$ cat config.mk
export PLATFORM = asap7
export DESIGN_NAME = custom_axi_ip_sched
export DESIGN_NICKNAME = d
export VERILOG_FILES = /design/src/rtl/custom_axi_ip_sched.sv
export SDC_FILE = /design/constraint.sdc
export NUM_CORES = 1
export LEC_CHECK = 0
export BUFFER_PORTS_ARGS = -buffer_cell BUFx4_ASAP7_75t_R
export CORE_MARGIN = 1
export CORE_UTILIZATION = 35
export CORNER = BC
export DETAILED_ROUTE_END_ITERATION = 16
export GPL_TIMING_DRIVEN = 0
export RECOVER_POWER = 50
export SYNTH_ARGS = -nofsm -noshare
export SYNTH_HDL_FRONTEND = slang
export SYNTH_SLANG_ARGS = --single-unit
$ cat constraint.sdc
# times in ps, capacitances in fF
create_clock -name clk_i -period 330 [get_ports clk_i]
set_input_delay 16.5 -clock clk_i [delete_from_list [all_inputs] [get_ports clk_i]]
set_output_delay 16.5 -clock clk_i [all_outputs]
set_load 2 [all_outputs]
$ cat src/rtl/custom_axi_ip_sched.sv
// Round-robin job scheduler sharing one custom_axi_ip increment engine among NUM_REQ requesters.
// Tracks the engine status sequence, returns tagged results, and flags engine ERROR or watchdog timeout.
module custom_axi_ip_sched #(
    parameter  int NUM_REQ     = 4,
    parameter  int TIMEOUT_CYC = 16,
    localparam int ID_W        = $clog2(NUM_REQ)
) (
    input  logic                    clk_i,
    input  logic                    rst_ni,
    input  logic [NUM_REQ-1:0]      req_valid_i,
    input  logic [NUM_REQ*16-1:0]   req_data_i,
    output logic [NUM_REQ-1:0]      req_ready_o,
    output logic                    rsp_valid_o,
    input  logic                    rsp_ready_i,
    output logic [ID_W-1:0]         rsp_id_o,
    output logic [31:0]             rsp_data_o,
    output logic                    rsp_err_o,
    output logic [15:0]             eng_din_o,
    output logic                    eng_enable_o,
    input  logic [31:0]             eng_dout_i,
    input  logic [1:0]              eng_status_i,
    output logic                    busy_o,
    output logic [7:0]              err_cnt_o
);
    localparam int TMO_W = $clog2(TIMEOUT_CYC);

    localparam logic [1:0] ENG_IDLE  = 2'd0;
    localparam logic [1:0] ENG_DONE  = 2'd2;
    localparam logic [1:0] ENG_ERROR = 2'd3;

    typedef enum logic [2:0] {
        S_IDLE,
        S_ISSUE,
        S_WAIT_DONE,
        S_WAIT_RESULT,
        S_RESPOND
    } state_t;

    state_t            state_q, state_d;
    logic [ID_W-1:0]   rr_ptr_q;
    logic [ID_W-1:0]   id_q;
    logic [15:0]       op_q;
    logic [31:0]       data_q;
    logic              err_q;
    logic [TMO_W-1:0]  tmo_q;
    logic [7:0]        err_cnt_q;

    logic [ID_W-1:0]   winner;
    logic              found;
    logic              tmo_hit;
    logic              done_ok;
    logic              done_err;

    function automatic logic [ID_W-1:0] rr_idx(input logic [ID_W-1:0] base, input int off);
        int sum;
        sum = int'(base) + off;
        if (sum >= NUM_REQ) sum = sum - NUM_REQ;
        return ID_W'(sum);
    endfunction

    // Scan from the highest offset down so the requester nearest rr_ptr wins.
    always_comb begin
        winner = '0;
        found  = 1'b0;
        for (int i = NUM_REQ - 1; i >= 0; i--) begin
            if (req_valid_i[rr_idx(rr_ptr_q, i)]) begin
                winner = rr_idx(rr_ptr_q, i);
                found  = 1'b1;
            end
        end
    end

    assign tmo_hit = (tmo_q == TMO_W'(TIMEOUT_CYC - 1));

    always_comb begin
        state_d      = state_q;
        eng_enable_o = 1'b0;
        done_ok      = 1'b0;
        done_err     = 1'b0;
        case (state_q)
            S_IDLE: begin
                if (found) state_d = S_ISSUE;
            end
            S_ISSUE: begin
                eng_enable_o = 1'b1;
                state_d      = S_WAIT_DONE;
            end
            S_WAIT_DONE: begin
                if (eng_status_i == ENG_ERROR || tmo_hit) done_err = 1'b1;
                else if (eng_status_i == ENG_DONE)        state_d  = S_WAIT_RESULT;
            end
            S_WAIT_RESULT: begin
                if (tmo_hit)                        done_err = 1'b1;
                else if (eng_status_i == ENG_IDLE)  done_ok  = 1'b1;
            end
            S_RESPOND: begin
                if (rsp_ready_i) state_d = S_IDLE;
            end
            default: state_d = S_IDLE;
        endcase
        if (done_ok || done_err) state_d = S_RESPOND;
    end

    always_ff @(posedge clk_i or negedge rst_ni) begin
        if (!rst_ni) begin
            state_q   <= S_IDLE;
            rr_ptr_q  <= '0;
            id_q      <= '0;
            op_q      <= '0;
            data_q    <= '0;
            err_q     <= 1'b0;
            tmo_q     <= '0;
            err_cnt_q <= '0;
        end else begin
            state_q <= state_d;
            if (state_q == S_IDLE && found) begin
                op_q     <= req_data_i[16*winner +: 16];
                id_q     <= winner;
                rr_ptr_q <= rr_idx(winner, 1);
            end
            if (state_q == S_ISSUE) begin
                tmo_q <= '0;
            end else if (state_q == S_WAIT_DONE || state_q == S_WAIT_RESULT) begin
                tmo_q <= tmo_q + TMO_W'(1);
            end
            if (done_err) begin
                data_q <= '0;
                err_q  <= 1'b1;
            end else if (done_ok) begin
                data_q <= eng_dout_i;
                err_q  <= 1'b0;
            end
            if (state_q == S_RESPOND && rsp_ready_i && err_q && err_cnt_q != 8'hFF) begin
                err_cnt_q <= err_cnt_q + 8'd1;
            end
        end
    end

    // Grant is forced low during reset so every output reads zero while rst_ni is asserted.
    assign req_ready_o = (rst_ni && state_q == S_IDLE && found) ? (NUM_REQ'(1) << winner) : '0;
    assign rsp_valid_o = (state_q == S_RESPOND);
    assign rsp_id_o    = id_q;
    assign rsp_data_o  = data_q;
    assign rsp_err_o   = err_q;
    assign eng_din_o   = op_q;
    assign busy_o      = (state_q != S_IDLE);
    assign err_cnt_o   = err_cnt_q;

endmodule

# ---- Yosys cells after proc, flatten, opt, wreduce, memory -nomap -nowiden
# Cells that the tools add are included.
dict set report totals {
  ff_bits 68
  output_inout_bits 66
}
dict set report op_classes {
  addsub 11
  n_lt_le_gt_ge 9
  eq_ne 13
  shifts 2
  n_mux 41
  reduce_logical 15
}
# operator count
set ops {}
lappend ops {{$mux W32} 2}
lappend ops {{$shiftx A64 B7 Y16} 1}
lappend ops {{$mux W2} 9}
lappend ops {{$mux W1} 16}
lappend ops {{$mux W3} 5}
lappend ops {{$pmux W3 S5} 1}
lappend ops {{$ge A3 B3 Y1 const B} 4}
lappend ops {{$lt A2 B3 Y1 const B} 4}
lappend ops {{$mux W4} 3}
lappend ops {{$sub A2 B1 Y2 const B} 5}
lappend ops {{$ne A3 B3 Y1 const B} 3}
lappend ops {{$add A8 B1 Y8 const B} 1}
lappend ops {{$bmux W1 S2} 4}
lappend ops {{$ne A8 B8 Y1 const B} 1}
lappend ops {{$add A2 B1 Y3 const B} 2}
lappend ops {{$add A2 B2 Y3 const B} 2}
lappend ops {{$eq A3 B2 Y1 const B} 2}
lappend ops {{$logic_and A1 B1 Y1} 6}
lappend ops {{$reduce_and A5 Y1} 1}
lappend ops {{$add A4 B1 Y4 const B} 1}
lappend ops {{$eq A2 B2 Y1 const B} 2}
lappend ops {{$eq A4 B4 Y1 const B} 1}
lappend ops {{$reduce_bool A2 Y1} 2}
lappend ops {{$shl A1 B2 Y4 const A} 1}
lappend ops {{other kinds (10)} 12}

# ---- Logic depth before layout (Yosys ltp)
# Gate-level depths: netlist (run 1).
dict set report logic_depth {
  ltp_word 12
  depth_mapped 9
  depth_no_buf 5
}

# ---- Least setup slack after synthesis (run 1)
# Ideal clock, no wire load.
dict set report synth_timing {
  path_type {register to register}
  from {register rr_ptr_q[1]}
  to {register op_q[0], in the netlist eng_din_o[0]}
  t_arrival_ps 195.4
  slack_ps 119.8
  stages_incl_launch_ff 7
  path_buffers 1
  path_cell_list {DFFASRHQNx1 -> INVx1 -> AND3x1 -> AO211x2 -> BUFx2 -> AND2x2 -> OA31x2}
}
dict set report synth_between {
  elab_chain_cells 10
}
# element line
set synth_rtl {}
lappend synth_rtl {{start, declared} 40} ;# logic [ID_W-1:0] rr_ptr_q;
lappend synth_rtl {{start signal, assigned} 119} ;# rr_ptr_q <= rr_idx(winner, 1);
lappend synth_rtl {{$add A2 B2 Y3} 56} ;# sum = int'(base) + off;
lappend synth_rtl {{$ge A3 B3 Y1 or $sub A2 B1 Y2 (tied branches)} 57} ;# if (sum >= NUM_REQ) sum = sum - NUM_REQ;
lappend synth_rtl {{$mux W2} 57}
lappend synth_rtl {{$bmux W1 S2} 66} ;# if (req_valid_i[rr_idx(rr_ptr_q, i)]) begin
lappend synth_rtl {{$mux W1 (implied by the code)} 66}
lappend synth_rtl {{$mux W2 or $mux W1 (tied branches) (4 in series)} 66}
lappend synth_rtl {{$shiftx A64 B7 Y16 or $logic_and A1 B1 Y1 (tied branches)} {117, 116}}
lappend synth_rtl {{end signal, assigned} 117} ;# op_q <= req_data_i[16*winner +: 16];
lappend synth_rtl {{end, declared} 42} ;# logic [15:0] op_q;
# Several ways; a longest one is shown, not always the timed one. The select of a mux whose other input is x is not followed.
# A chain may end at the register's enable or synchronous reset.

# ---- Final worst setup path (run 1)
dict set report layout_timing {
  from {register rr_ptr_q[1]}
  to {output port req_ready_o[3]}
}
dict set report layout_between {
  elab_chain_cells 11
}
# element line
set layout_rtl {}
lappend layout_rtl {{$add A2 B2 Y3} 56}
lappend layout_rtl {{$ge A3 B3 Y1 or $sub A2 B1 Y2 (tied branches)} 57}
lappend layout_rtl {{$mux W2} 57}
lappend layout_rtl {{$bmux W1 S2} 66}
lappend layout_rtl {{$mux W1 (implied by the code)} 66}
lappend layout_rtl {{$mux W2 or $mux W1 (tied branches) (4 in series)} 66}
lappend layout_rtl {{$shl A1 B2 Y4 or $logic_and A1 B1 Y1 (tied branches)} 140} ;# assign req_ready_o = (rst_ni && state_q == S_IDLE && found) ? (NUM_REQ'(1) << winner) : '0;
lappend layout_rtl {{$mux W4 (*)} 140}
lappend layout_rtl {{end, declared} 12} ;# output logic [NUM_REQ-1:0] req_ready_o,
# Every way passes the cells marked *; elsewhere a longest branch is shown, timed or not. The select of a mux whose other input is x is not followed.

==> results.md, run 1 <==
- Summed over all cells, the static leakage comes to 52.2 nW.
- In the finished design, the share of the clock period the worst path needs comes to 90.4%.
- In this run the tightest slew margin relative to its limit is 21.1%.
- The count of nets left with antenna violations once routing finished came out at 0.
- The top cell type's share of synthesized area is 36.4%.
- Measured along the x axis, the die boundary spans 16.2 um.
- After synthesis the netlist holds a flip-flop and latch count of 68.
- The number of DRC markers after the initial detailed-route iteration is 115.
- Detailed placement finished with a half-perimeter wire length of 1440 um.
- The first global-routing pass estimated 2810 um of wire.
- Once the clock tree was built, the setup fixing pass inserted 0 buffers.
- The share of post-route cells with drive strength above 1 is 58.3%.
- The startpoint of the lowest-slack register-to-register path is rr_ptr_q[1].
- The clock transition at the registers of the reported paths is 17 ps.
- The core occupancy in the finished layout is 50.5%.
- The critical setup path kind is reg -> out.
- The top-level I/O count is 171.
- The number of standard cells after synthesis is 500.
- The final layout contains routed wiring with a total length of 1790 um.
- Summing over every cut layer, the via total after detailed routing is 5941.
- The post-synthesis cell type with the largest combined area is DFFASRHQNx1_ASAP7_75t_R.
- The fraction of synthesis flops using an asynchronous set or reset pin is 100%.
- The overflow left after global routing is 0.
- The worst voltage drop across the vdd grid is 4.13 mV.
- At the pin with the least slew margin, the transition time is 252 ps.
- INVx1_ASAP7_75t_R is the most common cell in the netlist.
- The critical hold path startpoint is req_data_i[63].
- Buffers placed on the I/O ports in this run total 169.
- After synthesis, flip-flops and latches occupy 36.4% of the total area.
- The CTS tree is done.
- Compared with the post-synthesis result, the final layout area differs by 41.8%.
- The aggregate global-route resource usage is 8.17%.
- The setup violation total in the final timing report is 0.
- The pin count of the biggest net entering global routing is 73.
- The sum of negative setup slack is 0 ps.
- Power spread over the standard cell area amounts to 23600 nW/um^2.
- The tree is rooted in a BUFx4_ASAP7_75t_R.
- Max-cap violations in this run came to 0.
- The cell area that synthesis handed to floorplanning was 70.8 sq um.
- The area of the placeable core is 199 sq um.
- The flip-flop cell with the highest count after synthesis is DFFASRHQNx1_ASAP7_75t_R.
- The clock drives 68 sinks.
- CTS built an H-tree with a depth of 3.
- The element type at the critical path start is a register.
- The min-delay analysis places its worst path in the category in -> reg.
- The biggest fanout along the worst timing path is 10.
- The mean instance size in the synthesized netlist is 0.142 sq um.
- In the synthesized netlist, the cells that appear most often are 80 x INVx1_ASAP7_75t_R, 68 x DFFASRHQNx1_ASAP7_75t_R, 65 x OA211x2_ASAP7_75t_R, 56 x AND2x2_ASAP7_75t_R, 48 x OA31x2_ASAP7_75t_R.
- Sorting the synthesized cells by area gives the leading types as DFFASRHQNx1_ASAP7_75t_R 36%, OA31x2_ASAP7_75t_R 15%, OA211x2_ASAP7_75t_R 11%.
- Based on the critical path, the design can be clocked at up to 3350 MHz.
- The quantity of gates resized following cts is 0.
- The die is 16.2 um tall.
- The mean number of vias per cell is 6.48.
- After filler insertion, the fill cell instance count of the layout stands at 1025.
- The count of warnings emitted by yosys is 1.
- The most critical setup path has its startpoint at rr_ptr_q[1].
- The worst-skew pair later-pin latency is 46 ps.
- The clock passes through at most 2 buffers.
- Synthesis instantiated 30 different standard cells from the library.
- The count of final hold-check violations is 0.
- The floorplan step defined a die boundary enclosing 263 sq um.
- The flow ran to the end, and the final reports show no timing, DRC or antenna violations.
- STA classifies the critical path endpoint as a primary output.
- In the final design database the tool counted 913 nets.
- For this run, design rule violations remaining after detail routing come to 0.
- The first TritonRoute pass finished after 4 iterations.
- Dividing the detail-routed wire length by the instance count gives 1.96 um.
- The global placer's final weighted congestion is 0.540.
- The total count of max-transition violations in the final report came to 0.
- The worst path arrival time is 282 ps.
- The via count of the first global-routing pass is 5718.
- The number of rows created at floorplan is 52.
- Setup repair after global routing left no endpoint under its margin.
- The shortest period the worst path allows is 298 ps.
- The required time at the worst-slack endpoint is 314 ps.
- The worst clock skew on the final layout is 2.57 ps.
- The repair_antennas step left the layout with diodes totalling 0.
- Once the floorplan was initialized, standard cells occupied 35.6% of the core.
- In this run, CTS created clock tree buffers numbering 9.
-- worst max-delay path, cell delays in order, from the launching register on --
cell                     delay [ps]
DFFASRHQNx1_ASAP7_75t_R          54
INVx1_ASAP7_75t_R                26
AO21x1_ASAP7_75t_R               16
BUFx3_ASAP7_75t_R                18
AOI211x1_ASAP7_75t_R             44
BUFx3_ASAP7_75t_R                34
AND4x1_ASAP7_75t_R               18
BUFx4_ASAP7_75t_R                21
-- final timing paths --
path / endpoint / slack [ps] / cells past startpoint
max reg2reg: eng_din_o[11] / 77 / 8
max in group asynchronous: rsp_data_o[27] / 250 / 2
min: eng_din_o[15] / 3 / 3
min reg2reg: err_cnt_o[7] / 40 / 1
max: req_ready_o[3] / 32 / 7
min in group asynchronous: rsp_data_o[18] / 28 / 2
-- layout by cell type (no fill, tap or decap), drive strengths merged, types with 3 or more instances in the layout --
| cell type | instances |
|---|---|
| OA21 | 7 |
| XNOR2 | 6 |
| OA31 | 48 |
| AND2 | 56 |
| AND3 | 10 |
| BUF | 284 |
| OR3 | 8 |
| TIEHI | 68 |
| AND4 | 5 |
| INV | 82 |
| OA211 | 65 |
| OAI21 | 5 |
| AOI21 | 3 |
| OR4 | 6 |
| DFFASRHQN | 68 |
| AO21 | 24 |
| AO221 | 17 |
| NAND2 | 37 |
-- through the flow --
stage	hold WS [ps]	power [W]	cells	instance area, sq um	worst slack (ps)
2_1_floorplan	-0.403	0.00165	567	73.7	120
3_3_place_gp	38.3	0.00205	840	94.0	85.6
3_5_place_dp	38.4	0.00207	840	94.0	86.3
4_1_cts	0.00105	0.00233	890	98.4	32.1
5_1_grt	0.214	0.00246	917	100	19.3
6_report	2.88	0.00237	917	100	31.7
-- layer usage --
layer	GRT usage, %	vias to the layer above	wire length (um)
M1	-	2307	-
M6	0	0	0
M5	2.16	0	60
M3	16.4	346	856
M2	18.2	3210	693
M7	0	-	0
M4	3.06	78	183
-- report_power, final --
part	switching, W	internal, W
sequential	0.000114	0.000539
combinational	0.000611	0.000854
clock	0.000113	0.000140
total	0.000838	0.00153
-- area by class of cell --
cell class | instances | area (sq um) | area share [%]
plain buffers | 40 | 3.16 | 3.15
clock buffers | 14 | 1.81 | 1.80
clock inverters | 2 | 0.160 | 0.160
inverters | 80 | 3.50 | 3.49
multi-input cells | 311 | 38.3 | 38.1
flip-flops and latches | 68 | 25.8 | 25.7
well taps | 104 | 3.03 | 3.02
tie cells | 68 | 2.97 | 2.96
repair buffers | 230 | 21.7 | 21.6
-- registers in the layout, indices dropped and copies added, names as in the netlist --
name,cells
rsp_data_o,32
eng_din_o,16
err_cnt_o,8
tmo_q,4
state_q,3
rr_ptr_q,2
rsp_id_o,2
rsp_err_o,1
-- logic make-up after synthesis --
logic type / count (synthesis) / share of synthesized area (%)
other: 1 / 0.0618
AO/OA/AOI/OAI: 175 / 36.1
buffers and inverters: 120 / 9.41
XOR/XNOR: 6 / 1.36
AND/OR/NAND/NOR: 130 / 16.7
flip-flops: 68 / 36.4
-- timing repair --
item | in CTS | in global routing
endpoints found under the setup margin | 0 | 0
hold buffers | 34 | 27
hold endpoints to repair | 59 | 15
No activity file was read; power rests on OpenSTA's default activity.
==> run 2: changes to the inputs <==
--- a/config.mk
+++ b/config.mk
@@ -11,6 +11,7 @@
 export CORNER = BC
 export DETAILED_ROUTE_END_ITERATION = 16
 export GPL_TIMING_DRIVEN = 0
+export PLACE_DENSITY_LB_ADDON = 0.25
 export RECOVER_POWER = 50
 export SYNTH_ARGS = -nofsm -noshare
 export SYNTH_HDL_FRONTEND = slang
==> constraint.sdc (replaced) <==
# times in ps, capacitances in fF
create_clock -name clk_i -period 350 [get_ports clk_i]
set_input_delay 17.5 -clock clk_i [delete_from_list [all_inputs] [get_ports clk_i]]
set_output_delay 17.5 -clock clk_i [all_outputs]
set_load 2 [all_outputs]
==> results.md, run 2 (synthesis results as in run 1) <==
- The total cell area at the placement stage is 94.0 sq um (unchanged).
- The clock network power share was 9.5% (was 10.7%).
- The element type at the critical path start is a register (unchanged).
- The power per unit of standard cell area is 21900 nW/um^2 (was 23600 nW/um^2).
- The area of the placeable core is 199 sq um (unchanged).
- The delay of the slowest cell on the worst path was 54 ps (about the same).
- The count of input and output buffers was 169 (unchanged).
- The core occupancy in the finished layout is 49.7% (was 50.5%).
- The path category of the worst min-delay check was in -> reg (unchanged).
- The quantity of gates resized following cts is 0 (unchanged).
- Cell-by-cell trace of the critical path: INVx1 -> AO21x1 -> BUFx3 -> AOI211x1 -> BUFx3 -> AND4x1 -> BUFx4 (unchanged).
- The sum of routed wire length over all layers is 1770 um (was 1790 um).
- The residual DRC count is 0 (unchanged).
- The worst-case setup margin in the final layout is 50.7 ps (was 31.7 ps).
- The worst voltage drop across the vdd grid was 3.89 mV (was 4.13 mV).
- The worst path arrival time was 282 ps (about the same).
- The maximum number of buffers from clock root to sink came to 2 (unchanged).
- The hold slack came to 1.85 ps (was 2.88 ps).
- The fill cell instance count of the final layout is 996 (was 1025).
- The wire length on M3 came to 854 um (was 856 um).
- The number of buffers and inverters on the critical path is 4 (unchanged).
- The clock transition at the registers of the reported paths is 18 ps (was 17 ps).
- The switching power was 0.000787 W (was 0.000838 W).
- The overflow left after global routing came to 0 (unchanged).
- The number of levels the H-tree was split into was 3 (unchanged).
- The pin count of the biggest net entering global routing is 73 (unchanged).
- The number of buffers created by CTS is 9 (unchanged).
- The number of rows created at floorplan is 52 (unchanged).
- The buffer type at the clock tree root is BUFx4_ASAP7_75t_R (unchanged).
- The worst-skew pair later-pin latency is 46 ps (about the same).
- The CTS tree is done (unchanged).
- The number of nets in the final layout is 894 (was 913).
- The internal power summed over all cells is 0.00138 W (was 0.00153 W).
- The number of buffers inserted to repair setup after CTS is 0 (unchanged).
- The family of cells with the greatest summed delay on the critical path is buffers and inverters (unchanged).
- The number of optimization iterations in the first detailed-route pass is 4 (unchanged).
- The final design area excluding fillers was 98.7 sq um (was 100 sq um).
- The sort of element at the end of the critical path is a primary output (unchanged).
- For this run, the top clock speed supported by timing is 3340 MHz.
- The number of max-cap violations is 0 (unchanged).
- The mean number of vias per cell is 6.50 (was 6.48).
- After layout, the worst path uses 85.5% of the clock period.
- The post-DP HPWL is 1430 um (was 1440 um).
- The total count of max-transition violations in the final report is 0 (unchanged).
- Result of the run: finished clean (unchanged).
- The critical setup path kind was reg -> out (unchanged).
- The global placer's final weighted congestion is 0.528 (was 0.540).
- The global routing M3 resource utilization is 16.6% (was 16.4%).
- The shortest period the worst path allows is 299 ps.
- The setup violation total in the final timing report is 0 (unchanged).
- The remaining antenna violation count is 0 (unchanged).
- The required time at the worst-slack endpoint is 333 ps (was 314 ps).
- The top-level I/O count is 171 (unchanged).
- The number of sinks on the clock net is 68 (unchanged).
- The M4 layer usage reported by global route is 2.70% (was 3.06%).
- The sum of M4 wire segment lengths after detailed routing is 197 um (was 183 um).
- The worst clock skew on the final layout is 2.22 ps (was 2.57 ps).
- The number of flip-flops in the largest register was 32 (unchanged).
- The most common cell after layout, fill and taps aside is BUFx4_ASAP7_75t_R (unchanged).
- The sum of negative setup slack was 0 ps (unchanged).
- The biggest fanout along the worst timing path is 10 (unchanged).
- The antenna diode instance count came to 0 (unchanged).
- The post-synthesis to final-layout area growth is 39.4% (was 41.8%).
- The detailed-route wire length per cell is 1.98 um (was 1.96 um).
- The peak-usage layer in the global routing report is M2 (unchanged).
- The count of final hold-check violations is 0 (unchanged).
- The setup slack at placement is 105 ps (was 86.3 ps).
- The cell occurring most often along the worst timing path is BUFx3_ASAP7_75t_R (unchanged).
- The routed via count came to 5840 (was 5941).
- The M2 routing resource usage after global routing is 17.7% (was 18.2%).
- The effective utilization at floorplan was 35.6% (unchanged).
- The leakage power figure was 51.0 nW (was 52.2 nW).
- Most frequent cells in the layout: 177 x BUFx4_ASAP7_75t_R, 80 x INVx1_ASAP7_75t_R, 75 x BUFx2_ASAP7_75t_R, 68 x DFFASRHQNx1_ASAP7_75t_R, 68 x TIEHIx1_ASAP7_75t_R (was 177 x BUFx4_ASAP7_75t_R, 94 x BUFx2_ASAP7_75t_R, 80 x INVx1_ASAP7_75t_R, 68 x DFFASRHQNx1_ASAP7_75t_R, 68 x TIEHIx1_ASAP7_75t_R).
- Unrepaired setup endpoints after global routing: no (unchanged).
- The sequential power share is 28.4% (was 27.6%).
- The share of post-route cells with drive strength above 1 was 57.3% (was 58.3%).
- The wire length of the first global-routing pass is 2800 um (was 2810 um).
- The die height is 16.2 um (unchanged).
- The die extent in x is 16.2 um (unchanged).
- The die area is 263 sq um (unchanged).
- The slowest cell on the critical path is DFFASRHQNx1_ASAP7_75t_R (unchanged).
- The max-slew headroom at the worst pin is 21.9% (was 21.1%).
- The switching power as a share of total power was 36.4% (was 35.3%).
- The slew of the pin with the lowest slew margin is 250 ps (was 252 ps).
- The aggregate global-route resource usage is 8.08% (was 8.17%).
- The M2 routed wirelength after detailed routing is 657 um (was 693 um).
- The via count of the first global-routing pass was 5770 (was 5718).
- The number of DRC markers after the initial detailed-route iteration was 74 (was 115).
- The combinational cell fraction of total power came to 62.0% (was 61.8%).
[run 2: metal layers]
| layer | share of wire [%] | vias to the layer above |
|---|---|---|
| M7 | 0 | - |
| M6 | 0 | 0 |
| M5 | 3.7 | 0 |
| M4 | 11 | 70 |
| M3 | 48 | 360 |
| M2 | 37 | 3141 |
| M1 | - | 2269 |
[run 2: what timing repair did]
item	CTS	global route
endpoints found under the setup margin	0	0
hold endpoints to repair	55	4
hold buffers	35	7
[run 2: worst paths after layout]
kind / endpoint / depth (start not counted) / slack [ps] / startpoint
min: eng_din_o[12] / 3 / 2 / req_data_i[12]
max in group asynchronous: eng_din_o[2] / 2 / 274 / rst_ni
min reg2reg: err_cnt_o[7] / 1 / 40 / err_cnt_o[7]
min in group asynchronous: err_cnt_o[5] / 2 / 25 / rst_ni
max: req_ready_o[1] / 7 / 51 / rr_ptr_q[1]
max reg2reg: eng_din_o[6] / 7 / 105 / rr_ptr_q[1]
[run 2: cell type report]
type / instances / area [sq um] / share of cell area [%]
Multi-Input combinational cell: 311 / 38.3 / 38.8
Tie cell: 68 / 2.97 / 3.01
Tap cell: 104 / 3.03 / 3.07
Clock inverter: 5 / 0.423 / 0.429
Buffer: 40 / 3.16 / 3.21
Clock buffer: 11 / 1.22 / 1.24
Inverter: 80 / 3.50 / 3.55
Sequential cell: 68 / 25.8 / 26.1
Timing Repair Buffer: 211 / 20.3 / 20.6
[run 2: stage by stage]
stage                     total power, W  std cells
after floorplan                  0.00156        567
final                            0.00216        898
after global routing             0.00224        898
after CTS                        0.00216        891
after global placement           0.00193        840
after detailed placement         0.00195        840
[run 2: worst min-delay path: cells and delay by family]
kind / cells / cell delay, ps
AOI/OAI and AO/OA: 1 / 16
buffers and inverters: 1 / 15
and+or+nand+nor: 1 / 14
[run 2: power groups by stage]
stage                     registers, W  logic [W]  clock network [W]
after CTS                     0.000615    0.00134           0.000211
after floorplan               0.000610   0.000950                  0
after global routing          0.000625    0.00140           0.000218
after detailed placement      0.000623    0.00132                  0
after global placement        0.000620    0.00131                  0
final                         0.000615    0.00134           0.000207
==> run 3: changes to the inputs <==
--- a/config.mk
+++ b/config.mk
@@ -5,9 +5,10 @@
 export SDC_FILE = /design/constraint.sdc
 export NUM_CORES = 1
 export LEC_CHECK = 0
+export ABC_AREA = 1
 export BUFFER_PORTS_ARGS = -buffer_cell BUFx4_ASAP7_75t_R
 export CORE_MARGIN = 1
-export CORE_UTILIZATION = 35
+export CORE_UTILIZATION = 47
 export CORNER = BC
 export DETAILED_ROUTE_END_ITERATION = 16
 export GPL_TIMING_DRIVEN = 0
==> results.md, run 3 <==
- Result of the run: finished clean (unchanged).
- Unrepaired setup endpoints after global routing: no (unchanged).
- The count of final hold-check violations is 0 (unchanged).
- The end point of the most critical hold path is eng_din_o[14] (was eng_din_o[12]).
- The worst-case reg-to-reg path depth is 13 (was 7).
- The worst clock skew on the final layout was 2.79 ps (was 2.22 ps).
- The number of flip-flops in the largest register came to 32 (unchanged).
- The sort of element at the end of the critical path is a primary output (unchanged).
- The number of DRC markers after the initial detailed-route iteration was 87 (was 74).
- The maximum clock frequency was 3010 MHz (was 3340 MHz).
- Cell types with the highest counts after synthesis: 93 x INVx1_ASAP7_75t_R, 68 x DFFASRHQNx1_ASAP7_75t_R, 46 x AOI21x1_ASAP7_75t_R, 41 x NOR2x1_ASAP7_75t_R, 38 x NAND2x1_ASAP7_75t_R (was 80 x INVx1_ASAP7_75t_R, 68 x DFFASRHQNx1_ASAP7_75t_R, 65 x OA211x2_ASAP7_75t_R, 56 x AND2x2_ASAP7_75t_R, 48 x OA31x2_ASAP7_75t_R).
- The clock network power share is 9.4% (was 9.5%).
- The switching power came to 0.00114 W (was 0.000787 W).
- The critical hold path startpoint was req_data_i[30] (was req_data_i[12]).
- The count of warnings emitted by yosys is 1 (unchanged).
- The remaining antenna violation count is 0 (unchanged).
- The biggest fanout along the worst timing path is 7 (was 10).
- The post-synthesis to final-layout area growth is 48.7% (was 39.4%).
- The number of synthesized register bits came to 68 (unchanged).
- The residual DRC count came to 0 (unchanged).
- The count of input and output buffers came to 170 (was 169).
- The most common cell after layout, fill and taps aside is BUFx4_ASAP7_75t_R (unchanged).
- The top cell type's share of synthesized area was 40.1% (was 36.4%).
- The worst path arrival time is 314 ps (was 282 ps).
- The pin count of the biggest net entering global routing came to 73 (unchanged).
- The worst-skew pair later-pin latency is 46 ps (about the same).
- The detailed-route wire length per cell is 1.78 um (was 1.98 um).
- The number of nets in the final layout was 918 (was 894).
- The sum of negative setup slack is 0 ps (unchanged).
- The register-to-register setup slack is 69 ps (was 105 ps).
- The number of rows created at floorplan was 43 (was 52).
- The worst voltage drop across the vdd grid came to 9.71 mV (was 3.89 mV).
- The top-level I/O count is 171 (unchanged).
- The buffer type at the clock tree root is BUFx4_ASAP7_75t_R (unchanged).
- The area of the placeable core came to 135 sq um (was 199 sq um).
- The leakage power figure is 51.8 nW (was 51.0 nW).
- The die height was 13.7 um (was 16.2 um).
- The die extent in x is 13.7 um (was 16.2 um).
- The number of standard cells after synthesis is 476 (was 500).
- The netlist area before placement is 64.3 sq um (was 70.8 sq um).
- The path category of the worst min-delay check is in -> reg (unchanged).
- The die area is 188 sq um (was 263 sq um).
- The shortest period the worst path allows was 332 ps (was 299 ps).
- The unique cell type count in the Yosys netlist came to 29 (was 30).
- The overflow left after global routing is 0 (unchanged).
- The wire length of the first global-routing pass was 2560 um (was 2800 um).
- The total count of max-transition violations in the final report was 0 (unchanged).
- The number of buffers created by CTS is 9 (unchanged).
- The post-synthesis cell type with the largest combined area is DFFASRHQNx1_ASAP7_75t_R (unchanged).
- The worst hold path depth is 5 (was 3).
- The CTS tree is done (unchanged).
- The fraction of synthesis flops using an asynchronous set or reset pin came to 100% (unchanged).
- The most frequent cell after synthesis was INVx1_ASAP7_75t_R (unchanged).
- The global placer's final weighted congestion is 0.556 (was 0.528).
- The fraction of the cycle the final worst path needs is 94.8% (was 85.5%).
- Most frequent cells in the layout: 178 x BUFx4_ASAP7_75t_R, 100 x BUFx2_ASAP7_75t_R, 93 x INVx1_ASAP7_75t_R, 68 x DFFASRHQNx1_ASAP7_75t_R, 68 x TIEHIx1_ASAP7_75t_R (was 177 x BUFx4_ASAP7_75t_R, 80 x INVx1_ASAP7_75t_R, 75 x BUFx2_ASAP7_75t_R, 68 x DFFASRHQNx1_ASAP7_75t_R, 68 x TIEHIx1_ASAP7_75t_R).
- The clock transition at the registers of the reported paths is 17 ps (was 18 ps).
- Synth area leaders: DFFASRHQNx1_ASAP7_75t_R 40%, AOI21x1_ASAP7_75t_R 8.3%, OAI21x1_ASAP7_75t_R 6.5% (was DFFASRHQNx1_ASAP7_75t_R 36%, OA31x2_ASAP7_75t_R 15%, OA211x2_ASAP7_75t_R 11%).
- The internal power summed over all cells is 0.00131 W (was 0.00138 W).
- The number of sinks on the clock net came to 68 (unchanged).
- The max-slew headroom at the worst pin was 24.7% (was 21.9%).
- The effective utilization at floorplan is 47.5% (was 35.6%).
- The flip-flop cell with the highest count after synthesis is DFFASRHQNx1_ASAP7_75t_R (unchanged).
- The number of optimization iterations in the first detailed-route pass was 4 (unchanged).
- The sequential element share of the synthesized area was 40.1% (was 36.4%).
- The core occupancy in the finished layout is 70.6% (was 49.7%).
- The required time at the worst-slack endpoint is 333 ps (about the same).
- The post-DP HPWL is 1210 um (was 1430 um).
- The via count of the first global-routing pass is 5415 (was 5770).
- The routed via count is 5646 (was 5840).
- The startpoint of the lowest-slack register-to-register path is rr_ptr_q[0] (was rr_ptr_q[1]).
- The element type at the critical path start is a register (unchanged).
- The slew of the pin with the lowest slew margin is 241 ps (was 250 ps).
- The number of max-cap violations came to 0 (unchanged).
- The sum of routed wire length over all layers is 1610 um (was 1770 um).
- The sequential power share came to 20.5% (was 28.4%).
- The total cell area at the placement stage was 87.1 sq um (was 94.0 sq um).
- The aggregate global-route resource usage is 10.3% (was 8.08%).
- The mean number of vias per cell came to 6.25 (was 6.50).
- The number of levels the H-tree was split into was 3 (unchanged).
- The share of post-route cells with drive strength above 1 came to 40.7% (was 57.3%).
- The endpoint of the worst-slack reg-to-reg timing path was eng_din_o[0] (was eng_din_o[6]).
- The switching power as a share of total power was 46.6% (was 36.4%).
- The critical setup path kind is reg -> out (unchanged).
- The mean instance size in the synthesized netlist was 0.135 sq um (was 0.142 sq um).
- The setup violation total in the final timing report came to 0 (unchanged).
- The final design area excluding fillers is 95.7 sq um (was 98.7 sq um).
- The maximum number of buffers from clock root to sink was 2 (unchanged).
- The antenna diode instance count is 0 (unchanged).
- The combinational cell fraction of total power is 70.1% (was 62.0%).
- The power per unit of standard cell area is 25600 nW/um^2 (was 21900 nW/um^2).
- The fill cell instance count of the final layout was 672 (was 996).
==> run 3: how the worst max path moves through the flow <==
| stage | startpoint | endpoint | slack (ps) | cells after the start |
|---|---|---|---|---|
| finish | rr_ptr_q[0] | req_ready_o[0] | 18 | 11 |
| global placement | rr_ptr_q[0] | req_ready_o[1] | 66 | 10 |
| global route | rr_ptr_q[0] | req_ready_o[0] | 6 | 11 |
| detailed placement | rr_ptr_q[0] | req_ready_o[3] | 63 | 10 |
| CTS | rr_ptr_q[0] | req_ready_o[1] | 11 | 10 |
| floorplan | rr_ptr_q[0] | req_ready_o[2] | 98 | 9 |
==> run 3: what timing repair did <==
action	in CTS	in global routing
gates resized for setup	0	1
hold buffers	56	32
setup endpoints to repair	0	3
setup buffers	0	1
hold endpoints to repair	70	29
==> run 3: power by group through the flow <==
| stage | Clock (W) | Combinational, W | Sequential, W |
|---|---|---|---|
| 3_5_place_dp | 0 | 0.00165 | 0.000509 |
| 2_1_floorplan | 0 | 0.00128 | 0.000502 |
| 4_1_cts | 0.000234 | 0.00169 | 0.000501 |
| 5_1_grt | 0.000243 | 0.00179 | 0.000507 |
| 3_3_place_gp | 0 | 0.00163 | 0.000507 |
| 6_report | 0.000231 | 0.00172 | 0.000502 |
==> run 3: layer usage <==
layer | wire [um] | vias to the layer above | GRT usage (%)
M1 | - | 2173 | -
M2 | 574 | 3021 | 22.6
M3 | 785 | 390 | 20.1
M4 | 194 | 62 | 4.62
M5 | 57 | 0 | 3.08
M6 | 0 | 0 | 0
M7 | 0 | - | 0
==> run 3: final cells by class <==
cell class / instances / area, sq um / area share [%]
plain buffers: 24 / 2.77 / 2.90
inverters: 96 / 4.30 / 4.50
multi-input cells: 287 / 31.6 / 33.0
clock inverters: 2 / 0.175 / 0.183
repair buffers: 259 / 23.8 / 24.9
tie cells: 68 / 2.97 / 3.11
flip-flops and latches: 68 / 25.8 / 26.9
well taps: 86 / 2.51 / 2.62
clock buffers: 14 / 1.75 / 1.83
==> run 3: kinds of logic after synthesis <==
logic type / Yosys count / share of synthesized area, %
buf+inv: 120 / 11.0
flops: 68 / 40.1
other cells: 1 / 0.0680
xor+xnor: 5 / 1.27
compound gates: 141 / 24.6
simple gates: 141 / 23.0
==> run 3: worst max-delay path, cell delays in order, from the launching register on <==
cell and delay [ps]:
DFFASRHQNx1_ASAP7_75t_R 56, BUFx3_ASAP7_75t_R 22, AND2x2_ASAP7_75t_R 19, NOR2x1_ASAP7_75t_R 13, NOR2x1_ASAP7_75t_R 17, NOR2x2_ASAP7_75t_R 17
AOI21x1_ASAP7_75t_R 17, NAND2x2_ASAP7_75t_R 25, NAND2x2_ASAP7_75t_R 16, NOR2x2_ASAP7_75t_R 20, AND3x1_ASAP7_75t_R 22, BUFx4_ASAP7_75t_R 20
==> run 3: through the flow <==
stage          cells  setup slack, ps  hold slack (ps)  power, W
2_1_floorplan    543             98.3            0.597   0.00179
3_3_place_gp     799             66.0             39.1   0.00214
3_5_place_dp     799             63.3             39.4   0.00216
4_1_cts          871             10.5           0.0288   0.00243
5_1_grt          904             5.68           -0.137   0.00254
6_report         904             18.1             1.11   0.00245
